$ cat src/rtl/run_step_ctrl.sv
// Tick scheduler: HOLD/RUN/STEP modes driving a single-cycle count enable and activity counter.
// Optional macro RATE_CYCLE_EN lets STEP_PRESS in RUN cycle the run-rate select.
module run_step_ctrl #(
  parameter int unsigned DIV_W        = 24,
  parameter int unsigned RATE_DEFAULT = 0
) (
  input  logic       CLK,
  input  logic       RST,
  input  logic       RUN_PRESS,
  input  logic       STEP_PRESS,
  output logic       TICK,
  output logic       RUNNING,
  output logic [1:0] RATE,
  output logic [2:0] ACT
);

  typedef enum logic [1:0] {StHold, StRun, StStep} state_e;

  localparam logic [DIV_W:0]   OneExt = {{DIV_W{1'b0}}, 1'b1};
  localparam logic [DIV_W-1:0] DivOne = {{(DIV_W-1){1'b0}}, 1'b1};

  state_e           state_q;
  logic [DIV_W-1:0] div_q;
  logic             tick_q;
  logic             running_q;
  logic [2:0]       act_q;
  logic [1:0]       rate;

  logic [5:0]       tap_p1;
  logic [DIV_W:0]   mask_ext;
  logic             run_tick;

  // div[tap:0] all ones, with tap+1 = DIV_W - 2*RATE; extra mask bit absorbs the full-width case
  always_comb begin
    tap_p1   = 6'(DIV_W) - {3'b000, rate, 1'b0};
    mask_ext = (OneExt << tap_p1) - OneExt;
    run_tick = (state_q == StRun) &&
               ((div_q & mask_ext[DIV_W-1:0]) == mask_ext[DIV_W-1:0]);
  end

  always_ff @(posedge CLK) begin
    if (RST) begin
      state_q   <= StHold;
      div_q     <= '0;
      tick_q    <= 1'b0;
      running_q <= 1'b0;
      act_q     <= 3'd0;
    end else begin
      tick_q <= (state_q == StStep) || run_tick;
      if (tick_q) act_q <= act_q + 3'd1;
      if (state_q == StRun) div_q <= div_q + DivOne;
      unique case (state_q)
        StHold: begin
          if (RUN_PRESS) begin
            state_q   <= StRun;
            running_q <= 1'b1;
            div_q     <= '0;
          end else if (STEP_PRESS) begin
            state_q <= StStep;
          end
        end
        StRun: begin
          if (RUN_PRESS) begin
            state_q   <= StHold;
            running_q <= 1'b0;
          end
        end
        StStep: state_q <= StHold;
        default: begin
          state_q   <= StHold;
          running_q <= 1'b0;
        end
      endcase
    end
  end

`ifdef RATE_CYCLE_EN
  logic [1:0] rate_q;

  always_ff @(posedge CLK) begin
    if (RST) begin
      rate_q <= 2'(RATE_DEFAULT);
    end else if ((state_q == StRun) && !RUN_PRESS && STEP_PRESS) begin
      rate_q <= rate_q + 2'd1;
    end
  end

  assign rate = rate_q;
`else
  assign rate = 2'(RATE_DEFAULT);
`endif

  assign TICK    = tick_q;
  assign RUNNING = running_q;
  assign RATE    = rate;
  assign ACT     = act_q;

endmodule

$ cat config.mk
export PLATFORM = asap7
export DESIGN_NAME = run_step_ctrl
export DESIGN_NICKNAME = d
export VERILOG_FILES = /design/src/rtl/run_step_ctrl.sv
export SDC_FILE = /design/constraint.sdc
export NUM_CORES = 1
export LEC_CHECK = 0
export BUFFER_PORTS_ARGS = -buffer_cell BUFx2_ASAP7_75t_R
export CORE_AREA = 1.2 1.2 6.8 9.7
export CORNER = WC
export CTS_CLUSTER_DIAMETER = 8
export DETAILED_ROUTE_END_ITERATION = 10
export DIE_AREA = 0 0 8 10.9
export PLACE_DENSITY_LB_ADDON = 0.15
export SLEW_MARGIN = 20
export SYNTH_ARGS = -nofsm -noshare
export SYNTH_HDL_FRONTEND = slang
export SYNTH_SLANG_ARGS = --single-unit
export TNS_END_PERCENT = 30
$ cat constraint.sdc
# times in ps, capacitances in fF
create_clock -name CLK -period 840 [get_ports CLK]
set_clock_uncertainty 20 [all_clocks]
set_input_delay 42 -clock CLK [delete_from_list [all_inputs] [get_ports CLK]]
set_output_delay 42 -clock CLK [all_outputs]
set_load 0.5 [all_outputs]
$ cat asap7_excerpts/config.mk
# Excerpt of asap7/config.mk
# The design's config.mk overrides what is set with ?=.
export DONT_USE_CELLS          = *x1p*_ASAP7* *xp*_ASAP7*
export DONT_USE_CELLS          += SDF* ICG*
export PLACE_DENSITY ?= 0.60
export MIN_ROUTING_LAYER       ?= M2
export MIN_CLK_ROUTING_LAYER   ?= M4
export MAX_ROUTING_LAYER       ?= M7
$ cat asap7_excerpts/tech.lef
# Excerpt of asap7/lef/asap7_tech_1x_201209.lef
LAYER M1
  TYPE ROUTING ;
  DIRECTION VERTICAL ;
  PITCH 0.036 ;
  WIDTH 0.018 ;
END M1
LAYER M2
  TYPE ROUTING ;
  DIRECTION HORIZONTAL ;
  WIDTH 0.018 ;
  PITCH 0.045 0.036 ;
END M2
LAYER M3
  TYPE ROUTING ;
  DIRECTION VERTICAL ;
  PITCH 0.036 ;
  WIDTH 0.018 ;
END M3
LAYER M4
  TYPE ROUTING ;
  DIRECTION HORIZONTAL ;
  PITCH 0.048 ;
  WIDTH 0.024 ;
END M4
LAYER M5
  TYPE ROUTING ;
  DIRECTION VERTICAL ;
  PITCH 0.048 ;
  WIDTH 0.024 ;
END M5
LAYER M6
  TYPE ROUTING ;
  DIRECTION HORIZONTAL ;
  PITCH 0.064 ;
  WIDTH 0.032 ;
END M6
LAYER M7
  TYPE ROUTING ;
  DIRECTION VERTICAL ;
  PITCH 0.064 ;
  WIDTH 0.032 ;
  TYPE ROUTING ;
  DIRECTION VERTICAL ;
END M7
# Excerpt of asap7/lef/asap7sc7p5t_28_R_1x_220121a.lef
SITE asap7sc7p5t
  CLASS CORE ;
  SIZE 0.054 BY 0.270 ;
END asap7sc7p5t
$ cat asap7_excerpts/setRC.tcl
# Excerpt of asap7/setRC.tcl
# kohm/um and fF/um, for estimates until the routed wires are extracted.
set_layer_rc -layer M2 -resistance 4.62311E-02 -capacitance 1.84542E-01
set_layer_rc -layer M3 -resistance 3.63251E-02 -capacitance 1.53955E-01
set_layer_rc -layer M4 -resistance 2.03083E-02 -capacitance 1.89434E-01
set_layer_rc -layer M5 -resistance 1.93005E-02 -capacitance 1.71593E-01
set_layer_rc -layer M6 -resistance 1.18619E-02 -capacitance 1.76146E-01
set_layer_rc -layer M7 -resistance 1.25311E-02 -capacitance 1.47030E-01
set_wire_rc -signal -resistance 3.23151E-02 -capacitance 1.73323E-01
set_wire_rc -clock -resistance 5.13971E-02 -capacitance 1.44549E-01
$ cat asap7_excerpts/cells.lib
/* Excerpt of the cell library that the flow read, with its values unchanged. It holds, for a
   selection of cell families, the type with the most instances after synthesis of the first run. It
   also covers part of the worst setup path after layout of the first run. Some of that path's arcs
   have their delay table, with only the index points near the path's slews and loads. The other
   tables are samples, cut to their first index points. Units and nominal conditions, the same in
   each file, are given once. Everything else is left out. */
/* asap7/lib/NLDM/asap7sc7p5t_INVBUF_RVT_SS_nldm_220122.lib.gz */
library (asap7sc7p5t_INVBUF_RVT_SS_nldm_211120) {
  delay_model : table_lookup;
  capacitive_load_unit (1,ff);
  leakage_power_unit : "1pW";
  time_unit : "1ps";
  voltage_unit : "1V";
  nom_temperature : 100;
  nom_voltage : 0.63;
  operating_conditions (PVT_0P63V_100C) {
    process : 1;
    temperature : 100;
    voltage : 0.63;
  }
  cell (INVx1_ASAP7_75t_R) {
    area : 0.04374;
    leakage_power () {
      value : 707.158;
    }
    pin (Y) {
      direction : output;
      function : "!A";
      max_capacitance : 46.08;
    }
    pin (A) {
      direction : input;
      capacitance : 0.578766;
    }
  }
}
/* asap7/lib/NLDM/asap7sc7p5t_OA_RVT_SS_nldm_211120.lib.gz */
library (asap7sc7p5t_OA_RVT_SS_nldm_211120) {
  lu_table_template (delay_template_7x7_x1) {
    variable_1 : input_net_transition;
    variable_2 : total_output_net_capacitance;
  }
  cell (OAI21x1_ASAP7_75t_R) {
    area : 0.11664;
    pin (Y) {
      direction : output;
      function : "(!A1 * !A2) + (!B)";
      max_capacitance : 46.08;
      timing () {
        related_pin : "A1";
        timing_sense : negative_unate;
        timing_type : combinational;
        cell_rise (delay_template_7x7_x1) {
          index_1 ("40, 80, 160");
          index_2 ("0.72, 1.44");
          values ( \
            "24.8917, 30.4295", \
            "31.8561, 39.0261", \
            "40.9658, 50.5657" \
          );
        }
      }
    }
    pin (A1) {
      direction : input;
      capacitance : 1.02824;
    }
    pin (A2) {
      direction : input;
      capacitance : 0.874367;
    }
    pin (B) {
      direction : input;
      capacitance : 1.16756;
    }
  }
}
/* asap7/lib/NLDM/asap7sc7p5t_SEQ_RVT_SS_nldm_220123.lib */
library (asap7sc7p5t_SEQ_RVT_SS_nldm_220123) {
  lu_table_template (delay_template_7x7) {
    variable_1 : input_net_transition;
    variable_2 : total_output_net_capacitance;
  }
  power_lut_template (passive_power_template_7x1) {
    variable_1 : input_transition_time;
  }
  cell (DFFHQNx1_ASAP7_75t_R) {
    area : 0.2916;
    leakage_power () {
      value : 3148.24;
    }
    pin (QN) {
      direction : output;
      function : "IQN";
      max_capacitance : 46.08;
      timing () {
        related_pin : "CLK";
        timing_sense : non_unate;
        timing_type : rising_edge;
        cell_fall (delay_template_7x7) {
          index_1 ("40, 80");
          index_2 ("2.88, 5.76");
          values ( \
            "102.591, 121.647", \
            "113.216, 132.27" \
          );
        }
      }
    }
    pin (CLK) {
      direction : input;
      capacitance : 0.446638;
      internal_power () {
        when : "(!D * !QN)";
        fall_power (passive_power_template_7x1) {
          index_1 ("5, 10");
          values ( \
            "0.451302, 0.449199" \
          );
        }
      }
    }
    pin (D) {
      direction : input;
      capacitance : 0.524726;
    }
    ff (IQN,IQNN) {
      clocked_on : "CLK";
      next_state : "!D";
    }
  }
}
/* asap7/lib/NLDM/asap7sc7p5t_SIMPLE_RVT_SS_nldm_211120.lib.gz */
library (asap7sc7p5t_SIMPLE_RVT_SS_nldm_211120) {
  lu_table_template (delay_template_7x7_x1) {
    variable_1 : input_net_transition;
    variable_2 : total_output_net_capacitance;
  }
  cell (AND3x2_ASAP7_75t_R) {
    area : 0.10206;
    pin (Y) {
      direction : output;
      function : "(A * B * C)";
      max_capacitance : 92.16;
      timing () {
        related_pin : "C";
        timing_sense : positive_unate;
        timing_type : combinational;
        cell_rise (delay_template_7x7_x1) {
          index_1 ("20, 40");
          index_2 ("1.44, 2.88");
          values ( \
            "44.7684, 51.4141", \
            "48.6515, 55.1477" \
          );
        }
      }
    }
    pin (A) {
      direction : input;
      capacitance : 0.548068;
    }
    pin (B) {
      direction : input;
      capacitance : 0.509482;
    }
    pin (C) {
      direction : input;
      capacitance : 0.542222;
    }
  }
  cell (OR4x1_ASAP7_75t_R) {
    area : 0.10206;
    leakage_power () {
      value : 1032.95;
    }
    pin (Y) {
      direction : output;
      function : "(A) + (B) + (C) + (D)";
      max_capacitance : 46.08;
      timing () {
        related_pin : "D";
        timing_sense : positive_unate;
        timing_type : combinational;
        cell_fall (delay_template_7x7_x1) {
          index_1 ("20, 40");
          index_2 ("2.88, 5.76, 11.52");
          values ( \
            "76.118, 92.8381, 122.403", \
            "79.3043, 96.0238, 125.631" \
          );
        }
      }
    }
    pin (A) {
      direction : input;
      capacitance : 0.553988;
    }
    pin (B) {
      direction : input;
      capacitance : 0.50988;
    }
    pin (C) {
      direction : input;
      capacitance : 0.505853;
    }
    pin (D) {
      direction : input;
      capacitance : 0.524946;
    }
  }
}
# The excerpt's cells in the synthesized netlist of the first run
[synth_cells_by_type] cell="DFFHQNx1" count=31 area_um2=9.040
[synth_cells_by_type] cell="INVx1" count=17 area_um2=0.744
[synth_cells_by_type] cell="OR4x1" count=16 area_um2=1.633
[synth_cells_by_type] cell="OAI21x1" count=4 area_um2=0.467
[synth_cells_by_type] cell="AND3x2" count=2 area_um2=0.204
[synth_cells_by_type] cell="other types (18)" count=95 area_um2=9.842
[synth_cells_by_type] cell="all cells" count=165 area_um2=21.928

# Slew, load and delay along the final worst setup path of the first run
# With extracted wires. A load is pins plus wire; the timer also models wire resistance, so a delay can differ from the table's value at that load.
[layout_path_start] kind="reg2reg" launch_clock_arrival_ps=74.6
[layout_path_arcs] cell="DFFHQNx1" pins="CLK -> QN" edge_in_out="rise -> fall" input_wire_delay_ps=0.0 in_slew_ps=46.4 load_cap_fF=4.65 arc_delay_ps=115.9 t_out_ps=190.5
[layout_path_arcs] cell="OR4x1" pins="B -> Y" edge_in_out="fall -> fall" input_wire_delay_ps=0.3 in_slew_ps=74.8 load_cap_fF=0.70 arc_delay_ps=66.8 t_out_ps=257.6
[layout_path_arcs] cell="OR4x1" pins="D -> Y" edge_in_out="fall -> fall" input_wire_delay_ps=0.1 in_slew_ps=22.9 load_cap_fF=4.52 arc_delay_ps=85.8 t_out_ps=343.5
[layout_path_arcs] cell="OR5x1" pins="D -> Y" edge_in_out="fall -> fall" input_wire_delay_ps=0.7 in_slew_ps=64.2 load_cap_fF=6.05 arc_delay_ps=116.8 t_out_ps=461.0
[layout_path_arcs] cell="OAI21x1" pins="A1 -> Y" edge_in_out="fall -> rise" input_wire_delay_ps=0.9 in_slew_ps=82.7 load_cap_fF=0.64 arc_delay_ps=31.4 t_out_ps=493.3
[layout_path_arcs] cell="AND3x2" pins="C -> Y" edge_in_out="rise -> rise" input_wire_delay_ps=0.1 in_slew_ps=37.7 load_cap_fF=0.60 arc_delay_ps=44.4 t_out_ps=537.8
[layout_capture] t_arrival_ps=537.8 t_required_ps=874.1 path_slack_ps=336.3

==> metrics.cfg, run 1 <==
[timing]
fin_tns_setup_ps = 0
hold_slack_ps = 10.2
max_slew_margin = 0.654
rsz0062_at_grt = false
finalSetupViolations = 0
drv_slew = 0
hold_viol = 0
min_period_ps = 504
tightest_slew_ps = 111
period_share = 0.600
fmax_mhz = 1990

[clock_tree]
cts_tree = built
cts-resized-gates = 0
numCtsBuffers = 5
cts_sinks = 31
htreeDepth = 2
path_clk_slew_ps = 46
cts_buffer_depth = 2
cts-root-buf = BUFx2
clkLatencyLatePin_ps = 75

[grt]
overflow = 0
grt_pass1_wl_um = 607
first_global_vias = 1415
grt_max_degree = 25
grtUsageTotal = 0.0515

[synthesis]
synth_cell_types = 23
yosysWarnings = 1
synthesis.area_um2 = 21.9
syn_inst = 165
seq_area_frac_synth = 0.412
ys_ff_latch = 31
synth_top_area_frac = 0.412
yosysTopAreaCell = DFFHQNx1
synthTopCellsByArea = DFFHQNx1, OR4x1, XOR2x2
synth.avg_cell_area_um2 = 0.133

[placement]
dp.cells = 224
port_buffers = 8
dp_hpwl_um = 264
globalplace.congestion = 0.449

[final_layout]
diodes = 0
drive_gt1_frac = 0.324
final_cell_mix = DFFHQNx1, INVx1, OR4x1, BUFx2
area_growth_syn_to_layout_pct = 11.7
layout_commonest_cell = DFFHQNx1
nets = 180
layoutNonFillerInstCount = 236
final_util = 0.549

[routing]
viasPerCell = 6.00
wl_per_cell_um = 1.49
first_pass_iters = 2
drt-total-wl_um = 352
drc = 0
vias = 1415
drt_iter0_markers = 20
ant_nets = 0

[setup_path]
crit_path_max_fanout = 8
ff2ff_path_depth = 5
r2r_start = div_q[1]$_SDFF_PP0_
worstPathArrival_ps = 538
cp-start-kind = flop
r2r_setup_slack_ps = 336
worstPathRequired_ps = 874
crit_path_end_kind = flop
timing_worst_setup_path_type = reg2reg
r2r_end = div_q[18]$_SDFF_PP0_

[flow_run]
maxCapViolCount = 0

[min_path]
min_path_type = in2reg
hp-start = RUN_PRESS
min_path_cells = 3
min_to = state_q[0]$_SDFFE_PP0P_

[pwr]
leakage_uw = 0.290
peakVddDrop_mv = 1.07
p_per_area_mw_per_mm2 = 2480

[floorplan]
rows = 30
die-width_um = 8
initial_core_util = 0.491
coreArea_um2 = 44.6
io_pins = 11
die_y_um = 10.9
dieArea_um2 = 87.2

[status]
status = finished clean

per-layer routing:
| metal | up-vias | track usage | routed length [um] |
|---|---|---|---|
| M1 | 589 | - | - |
| M2 | 763 | 0.0970 | 135 |
| M3 | 55 | 0.116 | 190 |
| M4 | 8 | 0.0165 | 19 |
| M5 | 0 | 0.0170 | 7 |
| M6 | 0 | 0 | 0 |
| M7 | - | 0 | 0 |
through the flow:
step	total power, uW	worst slack [ps]	instance area [um^2]
after CTS	60.8	338	24.3
after global routing	62.5	323	24.5
after global placement	40.3	356	23.4
final	60.9	336	24.5
after floorplan	39.9	357	22.0
after detailed placement	40.4	345	23.4
report_power, final:
part	switching (uW)	total (uW)	internal, uW
Sequential	0.617	35.5	34.8
Combinational	1.80	3.92	1.92
Clock	11.1	21.4	10.3
area by class of cell:
type | instances | area [um^2]
Timing Repair Buffer | 13 | 1.04
Multi-Input combinational cell | 106 | 11.2
Sequential cell | 31 | 9.04
Clock buffer | 7 | 0.685
Inverter | 17 | 0.744
Tap cell | 60 | 1.75
Tie cell | 2 | 0.0875
Fill cell | 243 | 20.1
Yosys cell counts:
cell type / instances
AND3x2: 2
AO21x1: 4
AND2x2: 13
OAI21x1: 4
OA211x2: 2
TIELOx1: 1
BUFx2: 7
AO31x2: 1
AOI21x1: 2
DFFHQNx1: 31
AND3x1: 12
AND5x1: 3
OR2x2: 4
OA21x2: 2
NAND2x1: 7
OR4x1: 16
NOR2x1: 2
BUFx6f: 3
OR5x1: 6
INVx1: 17
XOR2x2: 10
XNOR2x2: 3
OR3x1: 13
logic make-up after synthesis:
group	after synthesis	share of synthesized area
simple gates	78	0.335
xor+xnor	13	0.0951
buf+inv	27	0.0771
other cells	1	0.00199
flops	31	0.412
compound gates	15	0.0785
critical path, stage by stage, from the launching register on:
cell and delay [ps]:
DFFHQNx1 116, OR4x1 67, OR4x1 86, OR5x1 117, OAI21x1 31, AND3x2 44
registers in the layout, indices dropped and copies added (netlist names):
| name | count |
|---|---|
| RUNNING | 1 |
| TICK | 1 |
| div_q | 24 |
| state_q | 2 |
| ACT | 3 |
worst max-delay path by stage:
stage / start / to / slack [ps]
after global placement: div_q[1]$_SDFF_PP0_ / div_q[18]$_SDFF_PP0_ / 356
after global routing: div_q[1]$_SDFF_PP0_ / div_q[18]$_SDFF_PP0_ / 323
after CTS: div_q[1]$_SDFF_PP0_ / div_q[18]$_SDFF_PP0_ / 338
after floorplan: div_q[1]$_SDFF_PP0_ / div_q[15]$_SDFF_PP0_ / 357
after detailed placement: div_q[1]$_SDFF_PP0_ / div_q[18]$_SDFF_PP0_ / 345
final: div_q[1]$_SDFF_PP0_ / div_q[18]$_SDFF_PP0_ / 336
repair_timing:
| action | 4_1_cts | 5_1_grt |
|---|---|---|
| endpoints found under the setup margin | 0 | 0 |
| setup buffers | 0 | 0 |
| endpoints found under the hold margin | 2 | 0 |
| hold buffers | 3 | 0 |
(Power assumes the default switching activity.)
==> inputs of run 2 (changes only) <==
- ABC_AREA: not set -> 1
- CORE_AREA: 1.2 1.2 6.8 9.7 -> 1.2 1.2 7.5 10.8
- DIE_AREA: 0 0 8 10.9 -> 0 0 8.7 12
- clock period: 840 -> 490 ps (I/O delays scaled with it)
==> run 2 against run 1 <==
  * Critical path type unchanged
  * Largest cell class unchanged
  * Sequential power increased by 70%
  * Via count increased by 18%
  * Highest routed layer unchanged
  * Final cell count increased by 33%
==> metrics.cfg, run 2 <==
[routing]
drt-total-wl_um = 427  ; +21%
ant_nets = 0  ; unchanged
drt_iter0_markers = 34  ; +70%
vias = 1672  ; +18%
drc = 0  ; unchanged
wl_per_cell_um = 1.36  ; -8.8%
first_pass_iters = 2  ; unchanged
viasPerCell = 5.32  ; -11%

[setup_path]
crit_path_end_kind = flop
crit_path_cell_trace = INVx3 > NOR2x2 > NAND2x2 > NOR2x2 > INVx2 > OA21x2 > OA21x2
critPathMaxStageDelay_ps = 109  ; -8 ps
worstPathArrival_ps = 432  ; -105 ps
r2r_setup_slack_ps = 93  ; -243 ps
crit_buf_inv = 2  ; +2
r2r_start = state_q[1]$_SDFFE_PP0P_
crit_slowest_cell = DFFHQNx1
cp-start-kind = flop
timing_worst_setup_path_type = reg2reg
worstPathRequired_ps = 526  ; -348 ps
ff2ff_path_depth = 7  ; +2
crit_path_max_fanout = 9  ; +1
cpLargestDelayFamily = simple AND/OR/NAND/NOR gates
r2r_end = div_q[7]$_SDFF_PP0_

[timing]
max_slew_margin = 0.713  ; +0.0597
fin_tns_setup_ps = 0  ; unchanged
finalSetupViolations = 0  ; unchanged
min_period_ps = 397  ; -107 ps
hold_viol = 0  ; unchanged
tightest_slew_ps = 91.8  ; -19.1 ps
rsz0062_at_grt = false
period_share = 0.810  ; +0.210
fmax_mhz = 2520  ; +27%
drv_slew = 0  ; unchanged

[synthesis]
synth_cell_types = 27  ; +17%
ys.flop_type = DFFHQNx1
yosysWarnings = 1  ; unchanged
synth_commonest_cells = NOR2x1, DFFHQNx1, NAND2x1
synth_most_common_cell = NOR2x1
synth_top_area_frac = 0.325  ; -0.0868
ys_ff_latch = 31  ; unchanged
seq_area_frac_synth = 0.325  ; -0.0868
syn_inst = 224  ; +36%
yosysTopAreaCell = DFFHQNx1
ys_async_sr_fraction = 0  ; unchanged
synth.avg_cell_area_um2 = 0.124  ; -6.7%
synthesis.area_um2 = 27.8  ; +27%
synthTopCellsByArea = DFFHQNx1, NOR2x1, NAND2x1

[final_layout]
regMostFlops = div_q
layoutNonFillerInstCount = 314  ; +33%
diodes = 0  ; unchanged
drive_gt1_frac = 0.279  ; -0.0452
layout_commonest_cell = NOR2x1
area_growth_syn_to_layout_pct = 12.7
nets = 247  ; +37%
largest_reg_flops = 24  ; unchanged
final_cell_mix = NOR2x1, DFFHQNx1, NAND2x1

[clock_tree]
ctsHoldBuffers = 6  ; +3
cts-root-buf = BUFx2
cts_tree = built
cts-resized-gates = 0  ; unchanged
cts_buffer_depth = 2  ; unchanged
numCtsBuffers = 5  ; unchanged
cts_setup_buffers = 0  ; unchanged
cts_sinks = 31  ; unchanged
path_clk_slew_ps = 46  ; about the same
htreeDepth = 2  ; unchanged
clkLatencyLatePin_ps = 75  ; about the same

[placement]
port_buffers = 8  ; unchanged
dp.cells = 299  ; +33%
globalplace.congestion = 0.504  ; +12%
dp_hpwl_um = 351  ; +33%

[flow_run]
maxCapViolCount = 0  ; unchanged

[floorplan]
coreArea_um2 = 58.7  ; +32%
rows = 35  ; +17%
die_y_um = 12  ; +10%
io_pins = 11  ; unchanged
initial_core_util = 0.473  ; -0.0182
die-width_um = 8.70  ; +8.7%
dieArea_um2 = 104  ; +20%

[status]
status = finished clean

[grt]
first_global_vias = 1692  ; +20%
overflow = 0  ; unchanged
grt_pass1_wl_um = 746  ; +23%
grtUsageTotal = 0.0547  ; +0.00314
grt_max_degree = 14  ; -44%

[pwr]
peakVddDrop_mv = 0.925  ; -13%
leakage_uw = 0.322  ; +11%
p_per_area_mw_per_mm2 = 3400  ; +37%

[min_path]
hp-start = RUN_PRESS
min_path_cells = 5  ; +2
min_to = state_q[1]$_SDFFE_PP0P_
min_path_type = in2reg

-- run 2: changes by cell type after synthesis, sizes merged, moves of 6 or more --
| cell | previous run | this run |
|---|---|---|
| AOI21 | 2 | 10 |
| NOR2 | 2 | 48 |
| OR5 | 6 | 0 |
| XOR2 | 10 | 0 |
| OR4 | 16 | 0 |
| NAND3 | 0 | 8 |
| INV | 17 | 27 |
| OA21 | 2 | 8 |
| OAI21 | 4 | 11 |
| NAND2 | 7 | 34 |
| OR3 | 13 | 2 |
| NOR3 | 0 | 6 |
-- run 2: routing by layer --
metal | vias to the layer above | routed length [um] | GRT usage
M1 | 740 | - | -
M2 | 897 | 170 | 0.107
M3 | 26 | 237 | 0.123
M4 | 9 | 9 | 0.0151
M5 | 0 | 9 | 0.0169
M6 | 0 | 0 | 0
M7 | - | 0 | 0
-- run 2: cell families (layout without fill, tap and decap cells) --
kind of cell | Yosys count | in the layout | share of synthesized area
buffers and inverters | 32 | 51 | 0.0625
other | 1 | 2 | 0.00157
AOI/OAI and AO/OA | 34 | 34 | 0.133
DFF | 31 | 31 | 0.325
and+or+nand+nor | 126 | 126 | 0.477
-- run 2: layout make-up --
class                   count  area [um^2]
fillers                   333         27.4
multi-input cells         160         17.0
flip-flops and latches     31         9.04
well taps                  70         2.04
inverters                  27         1.28
repair buffers             16         1.17
clock buffers               8        0.714
tie cells                   2       0.0875
-- run 2: worst max-delay path by stage --
stage	startpoint	to	slack, ps	cells past startpoint
after floorplan	state_q[1]$_SDFFE_PP0P_	div_q[7]$_SDFF_PP0_	121	7
after global placement	state_q[1]$_SDFFE_PP0P_	div_q[23]$_SDFF_PP0_	103	7
after detailed placement	state_q[0]$_SDFFE_PP0P_	div_q[12]$_SDFF_PP0_	98	5
after CTS	state_q[1]$_SDFFE_PP0P_	div_q[12]$_SDFF_PP0_	91	5
after global routing	state_q[1]$_SDFFE_PP0P_	div_q[12]$_SDFF_PP0_	73	5
final	state_q[1]$_SDFFE_PP0P_	div_q[7]$_SDFF_PP0_	93	7
-- run 2: through the flow --
step	hold WS [ps]	setup WS (ps)	util	instance area, um^2	power [uW]
floorplan	21.6	121	-	27.8	69.8
global placement	43.0	103	0.512	30.1	70.8
detailed placement	43.0	98.0	0.512	30.1	70.9
CTS	0.365	90.9	0.532	31.2	107
global route	18.8	72.8	0.533	31.3	110
finish	21.0	93.2	0.533	31.3	106
-- run 2: report_power, final --
group | total (uW) | switching (uW) | internal, uW
combinational | 8.65 | 5.20 | 3.21
clock | 37.6 | 19.7 | 17.9
sequential | 60.2 | 0.812 | 59.3
total | 106 | 25.7 | 80.4
-- run 2: worst reg2reg max path: cells and delay by family (launching register included) --
family | cells | stage delay [ps]
AO/OA/AOI/OAI | 2 | 65
AND/OR/NAND/NOR | 3 | 134
buffers and inverters | 2 | 49
flip-flops | 1 | 109
==> inputs of run 3 (changes only) <==
- ABC_AREA: 1 -> 0
- CORE_AREA: 1.2 1.2 7.5 10.8 -> 1.2 1.2 6.8 9.7
- DIE_AREA: 0 0 8.7 12 -> 0 0 8 10.9
- clock period: 490 -> 340 ps (I/O delays scaled with it)
==> run 3 against run 2 <==
  * The flow now finishes with violations (setup timing)
  * Sequential share of layout area increased by 3.0 points
  * Routed wire length down 9.4%
  * Hold slack worse by 18 ps
  * Non-clock buffer count rose by 45
  * Final area is 9.4% lower
  * Core utilization up 10 points
  * Fmax decreased by 8.7%
  * Critical path type unchanged
  * Largest cell class unchanged
  * Largest power group unchanged
  * Highest routed layer unchanged
==> metrics.cfg, run 3 (same netlist as run 1, synthesis figures left out) <==
[final_layout]
area_growth_syn_to_layout_pct = 29.3
regMostFlops = div_q
n_fill_cell = 259  ; -22%
diodes = 0  ; unchanged
nets = 228  ; -7.7%
layout_commonest_cell = BUFx2
finalInstanceArea_um2 = 28.3  ; -9.4%
largest_reg_flops = 24  ; unchanged
final_cell_mix = BUFx2, DFFHQNx1, INVx1
drive_gt1_frac = 0.484  ; +0.206

[floorplan]
initial_core_util = 0.491  ; +0.0182
dieArea_um2 = 87.2  ; -16%
io_pins = 11  ; unchanged
die_y_um = 10.9  ; -9.2%
coreArea_um2 = 44.6  ; -24%
rows = 30  ; -14%
die-width_um = 8  ; -8.0%

[clock_tree]
cts-root-buf = BUFx2
clkLatencyLatePin_ps = 77  ; about the same
cts_buffer_depth = 2  ; unchanged
htreeDepth = 2  ; unchanged
path_clk_slew_ps = 49  ; +2 ps
numCtsBuffers = 5  ; unchanged
cts_tree = built
cts_sinks = 31  ; unchanged

[grt]
grtUsageTotal = 0.0573  ; +0.00269
first_global_vias = 1639  ; -3.1%
overflow = 0  ; unchanged
grt_pass1_wl_um = 669  ; -10%
grt_max_degree = 25  ; +11

[routing]
wl_m2_um = 149  ; -12%
viasPerCell = 5.67  ; +6.6%
drt_iter0_markers = 19  ; -44%
drc = 0  ; unchanged
drt-total-wl_um = 387  ; -9.4%
wl_m3_um = 214  ; -9.7%
vias = 1617  ; -3.3%
wl_per_cell_um = 1.36  ; -0.15%
ant_nets = 0  ; unchanged
wl_m4_um = 14  ; +56%
top_layer = M5
first_pass_iters = 2  ; unchanged

[status]
status = finished with violations
violations = setup timing

[flow_run]
maxCapViolCount = 0  ; unchanged

[pwr]
power_uw = 155  ; +45%
p_per_area_mw_per_mm2 = 5460  ; +60%
leakage_uw = 0.370  ; +15%
peakVddDrop_mv = 2.24  ; +140%

[timing]
setup_ws_ps = -94.5  ; -188 ps
hold_viol = 0  ; unchanged
fmax_mhz = 2300  ; -8.7%
tightest_slew_ps = 78.1  ; -13.6 ps
period_share = 1.28  ; +0.468
max_slew_margin = 0.756  ; +0.0426
rsz0062_at_grt = true
drv_slew = 0  ; unchanged
min_period_ps = 435  ; +37.7 ps
finalSetupViolations = 22  ; +22

[setup_path]
crit_path_end_kind = flop
cpLargestDelayFamily = simple AND/OR/NAND/NOR gates
crit_slowest_cell = OR5x2
critPathMaxStageDelay_ps = 101  ; -8 ps
worstPathRequired_ps = 375  ; -150 ps
timing_worst_setup_path_type = reg2reg
crit_path_cell_trace = OR4x1 > OR4x1 > OR5x2 > OR2x2 > OAI21x1
cp_common_cell = OR4x1
crit_cells = 5  ; -2
worstPathArrival_ps = 470  ; +38 ps
crit_buf_inv = 0  ; -2
ff2ff_path_depth = 5  ; -2
crit_path_max_fanout = 8  ; -1
cp-start-kind = flop

[placement]
globalplace.congestion = 0.468  ; -7.2%
dpl-instance-area_um2 = 26.5  ; -12%
dp_hpwl_um = 287  ; -18%
port_buffers = 8  ; unchanged

[min_path]
min_path_type = in2reg
min_path_cells = 5  ; unchanged

## run 3: cell count changes in the layout (fill, tap and decap cells not counted), sizes merged, moves of 6 or more
cell,delta
OAI21,-7
OR4,+16
NAND2,-27
OR5,+6
AOI21,-8
NOR2,-46
INV,-9
OR3,+11
XOR2,+10
OA21,-6
NAND3,-8
BUF,+44
NOR3,-6
## run 3: repair_timing
item | 4_1_cts | 5_1_grt
setup buffers | 3 | 1
hold buffers | 7 | 0
cloned | 0 | 0
hold endpoints to repair | 18 | 0
pin swaps | 22 | 3
resized for setup | 7 | 2
endpoints found under the setup margin | 22 | 23
## run 3: per-stage QoR
stage,cells,setup WS [ps],TNS (ps),utilization,hold WS (ps)
finish,285,-94.5,-1645,0.635,3.49
global route,285,-106,-1874,0.635,1.82
CTS,284,-93.4,-1616,0.633,1.71
detailed placement,266,-96.4,-1630,0.594,40.9
global placement,266,-88.7,-1506,0.594,39.9
floorplan,166,-124,-1602,-,12.2
## run 3: layout make-up
cell class / count / area, um^2 / area share
tap: 60 / 1.75 / 0.0617
tie: 2 / 0.0875 / 0.00309
sequential: 31 / 9.04 / 0.319
clock inverter: 1 / 0.0729 / 0.00257
timing repair buffer: 61 / 4.61 / 0.163
inverter: 17 / 0.744 / 0.0262
multi-input combinational: 106 / 11.4 / 0.401
clock buffer: 7 / 0.685 / 0.0242
## run 3: path summary, 6_finish.rpt
check | slack (ps) | end | startpoint
max reg2reg | -95 | TICK$_SDFF_PP0_ | div_q[3]$_SDFF_PP0_
min | 3 | TICK$_SDFF_PP0_ | RST
min reg2reg | 76 | TICK$_SDFF_PP0_ | div_q[23]$_SDFF_PP0_
max | -95 | TICK$_SDFF_PP0_ | div_q[3]$_SDFF_PP0_
## run 3: worst min-delay path: cells and delay by family
family / cells / cell delay, ps
buffers and inverters: 3 / 72
AO/OA/AOI/OAI: 1 / 13
AND/OR/NAND/NOR: 1 / 26
## run 3: per-layer routing
metal | GRT usage | vias up
M2 | 0.103 | 891
M4 | 0.0188 | 10
M7 | 0 | -
M1 | - | 686
M5 | 0.0221 | 0
M6 | 0 | 0
M3 | 0.131 | 30
## run 3: power by group
group	internal [uW]	leakage (uW)	switching (uW)	total (uW)
registers	86.0	0.0787	0.909	86.9
clock network	26.5	0.0119	29.6	56.1
logic	5.96	0.279	5.47	11.7
total	118	0.370	36.0	155
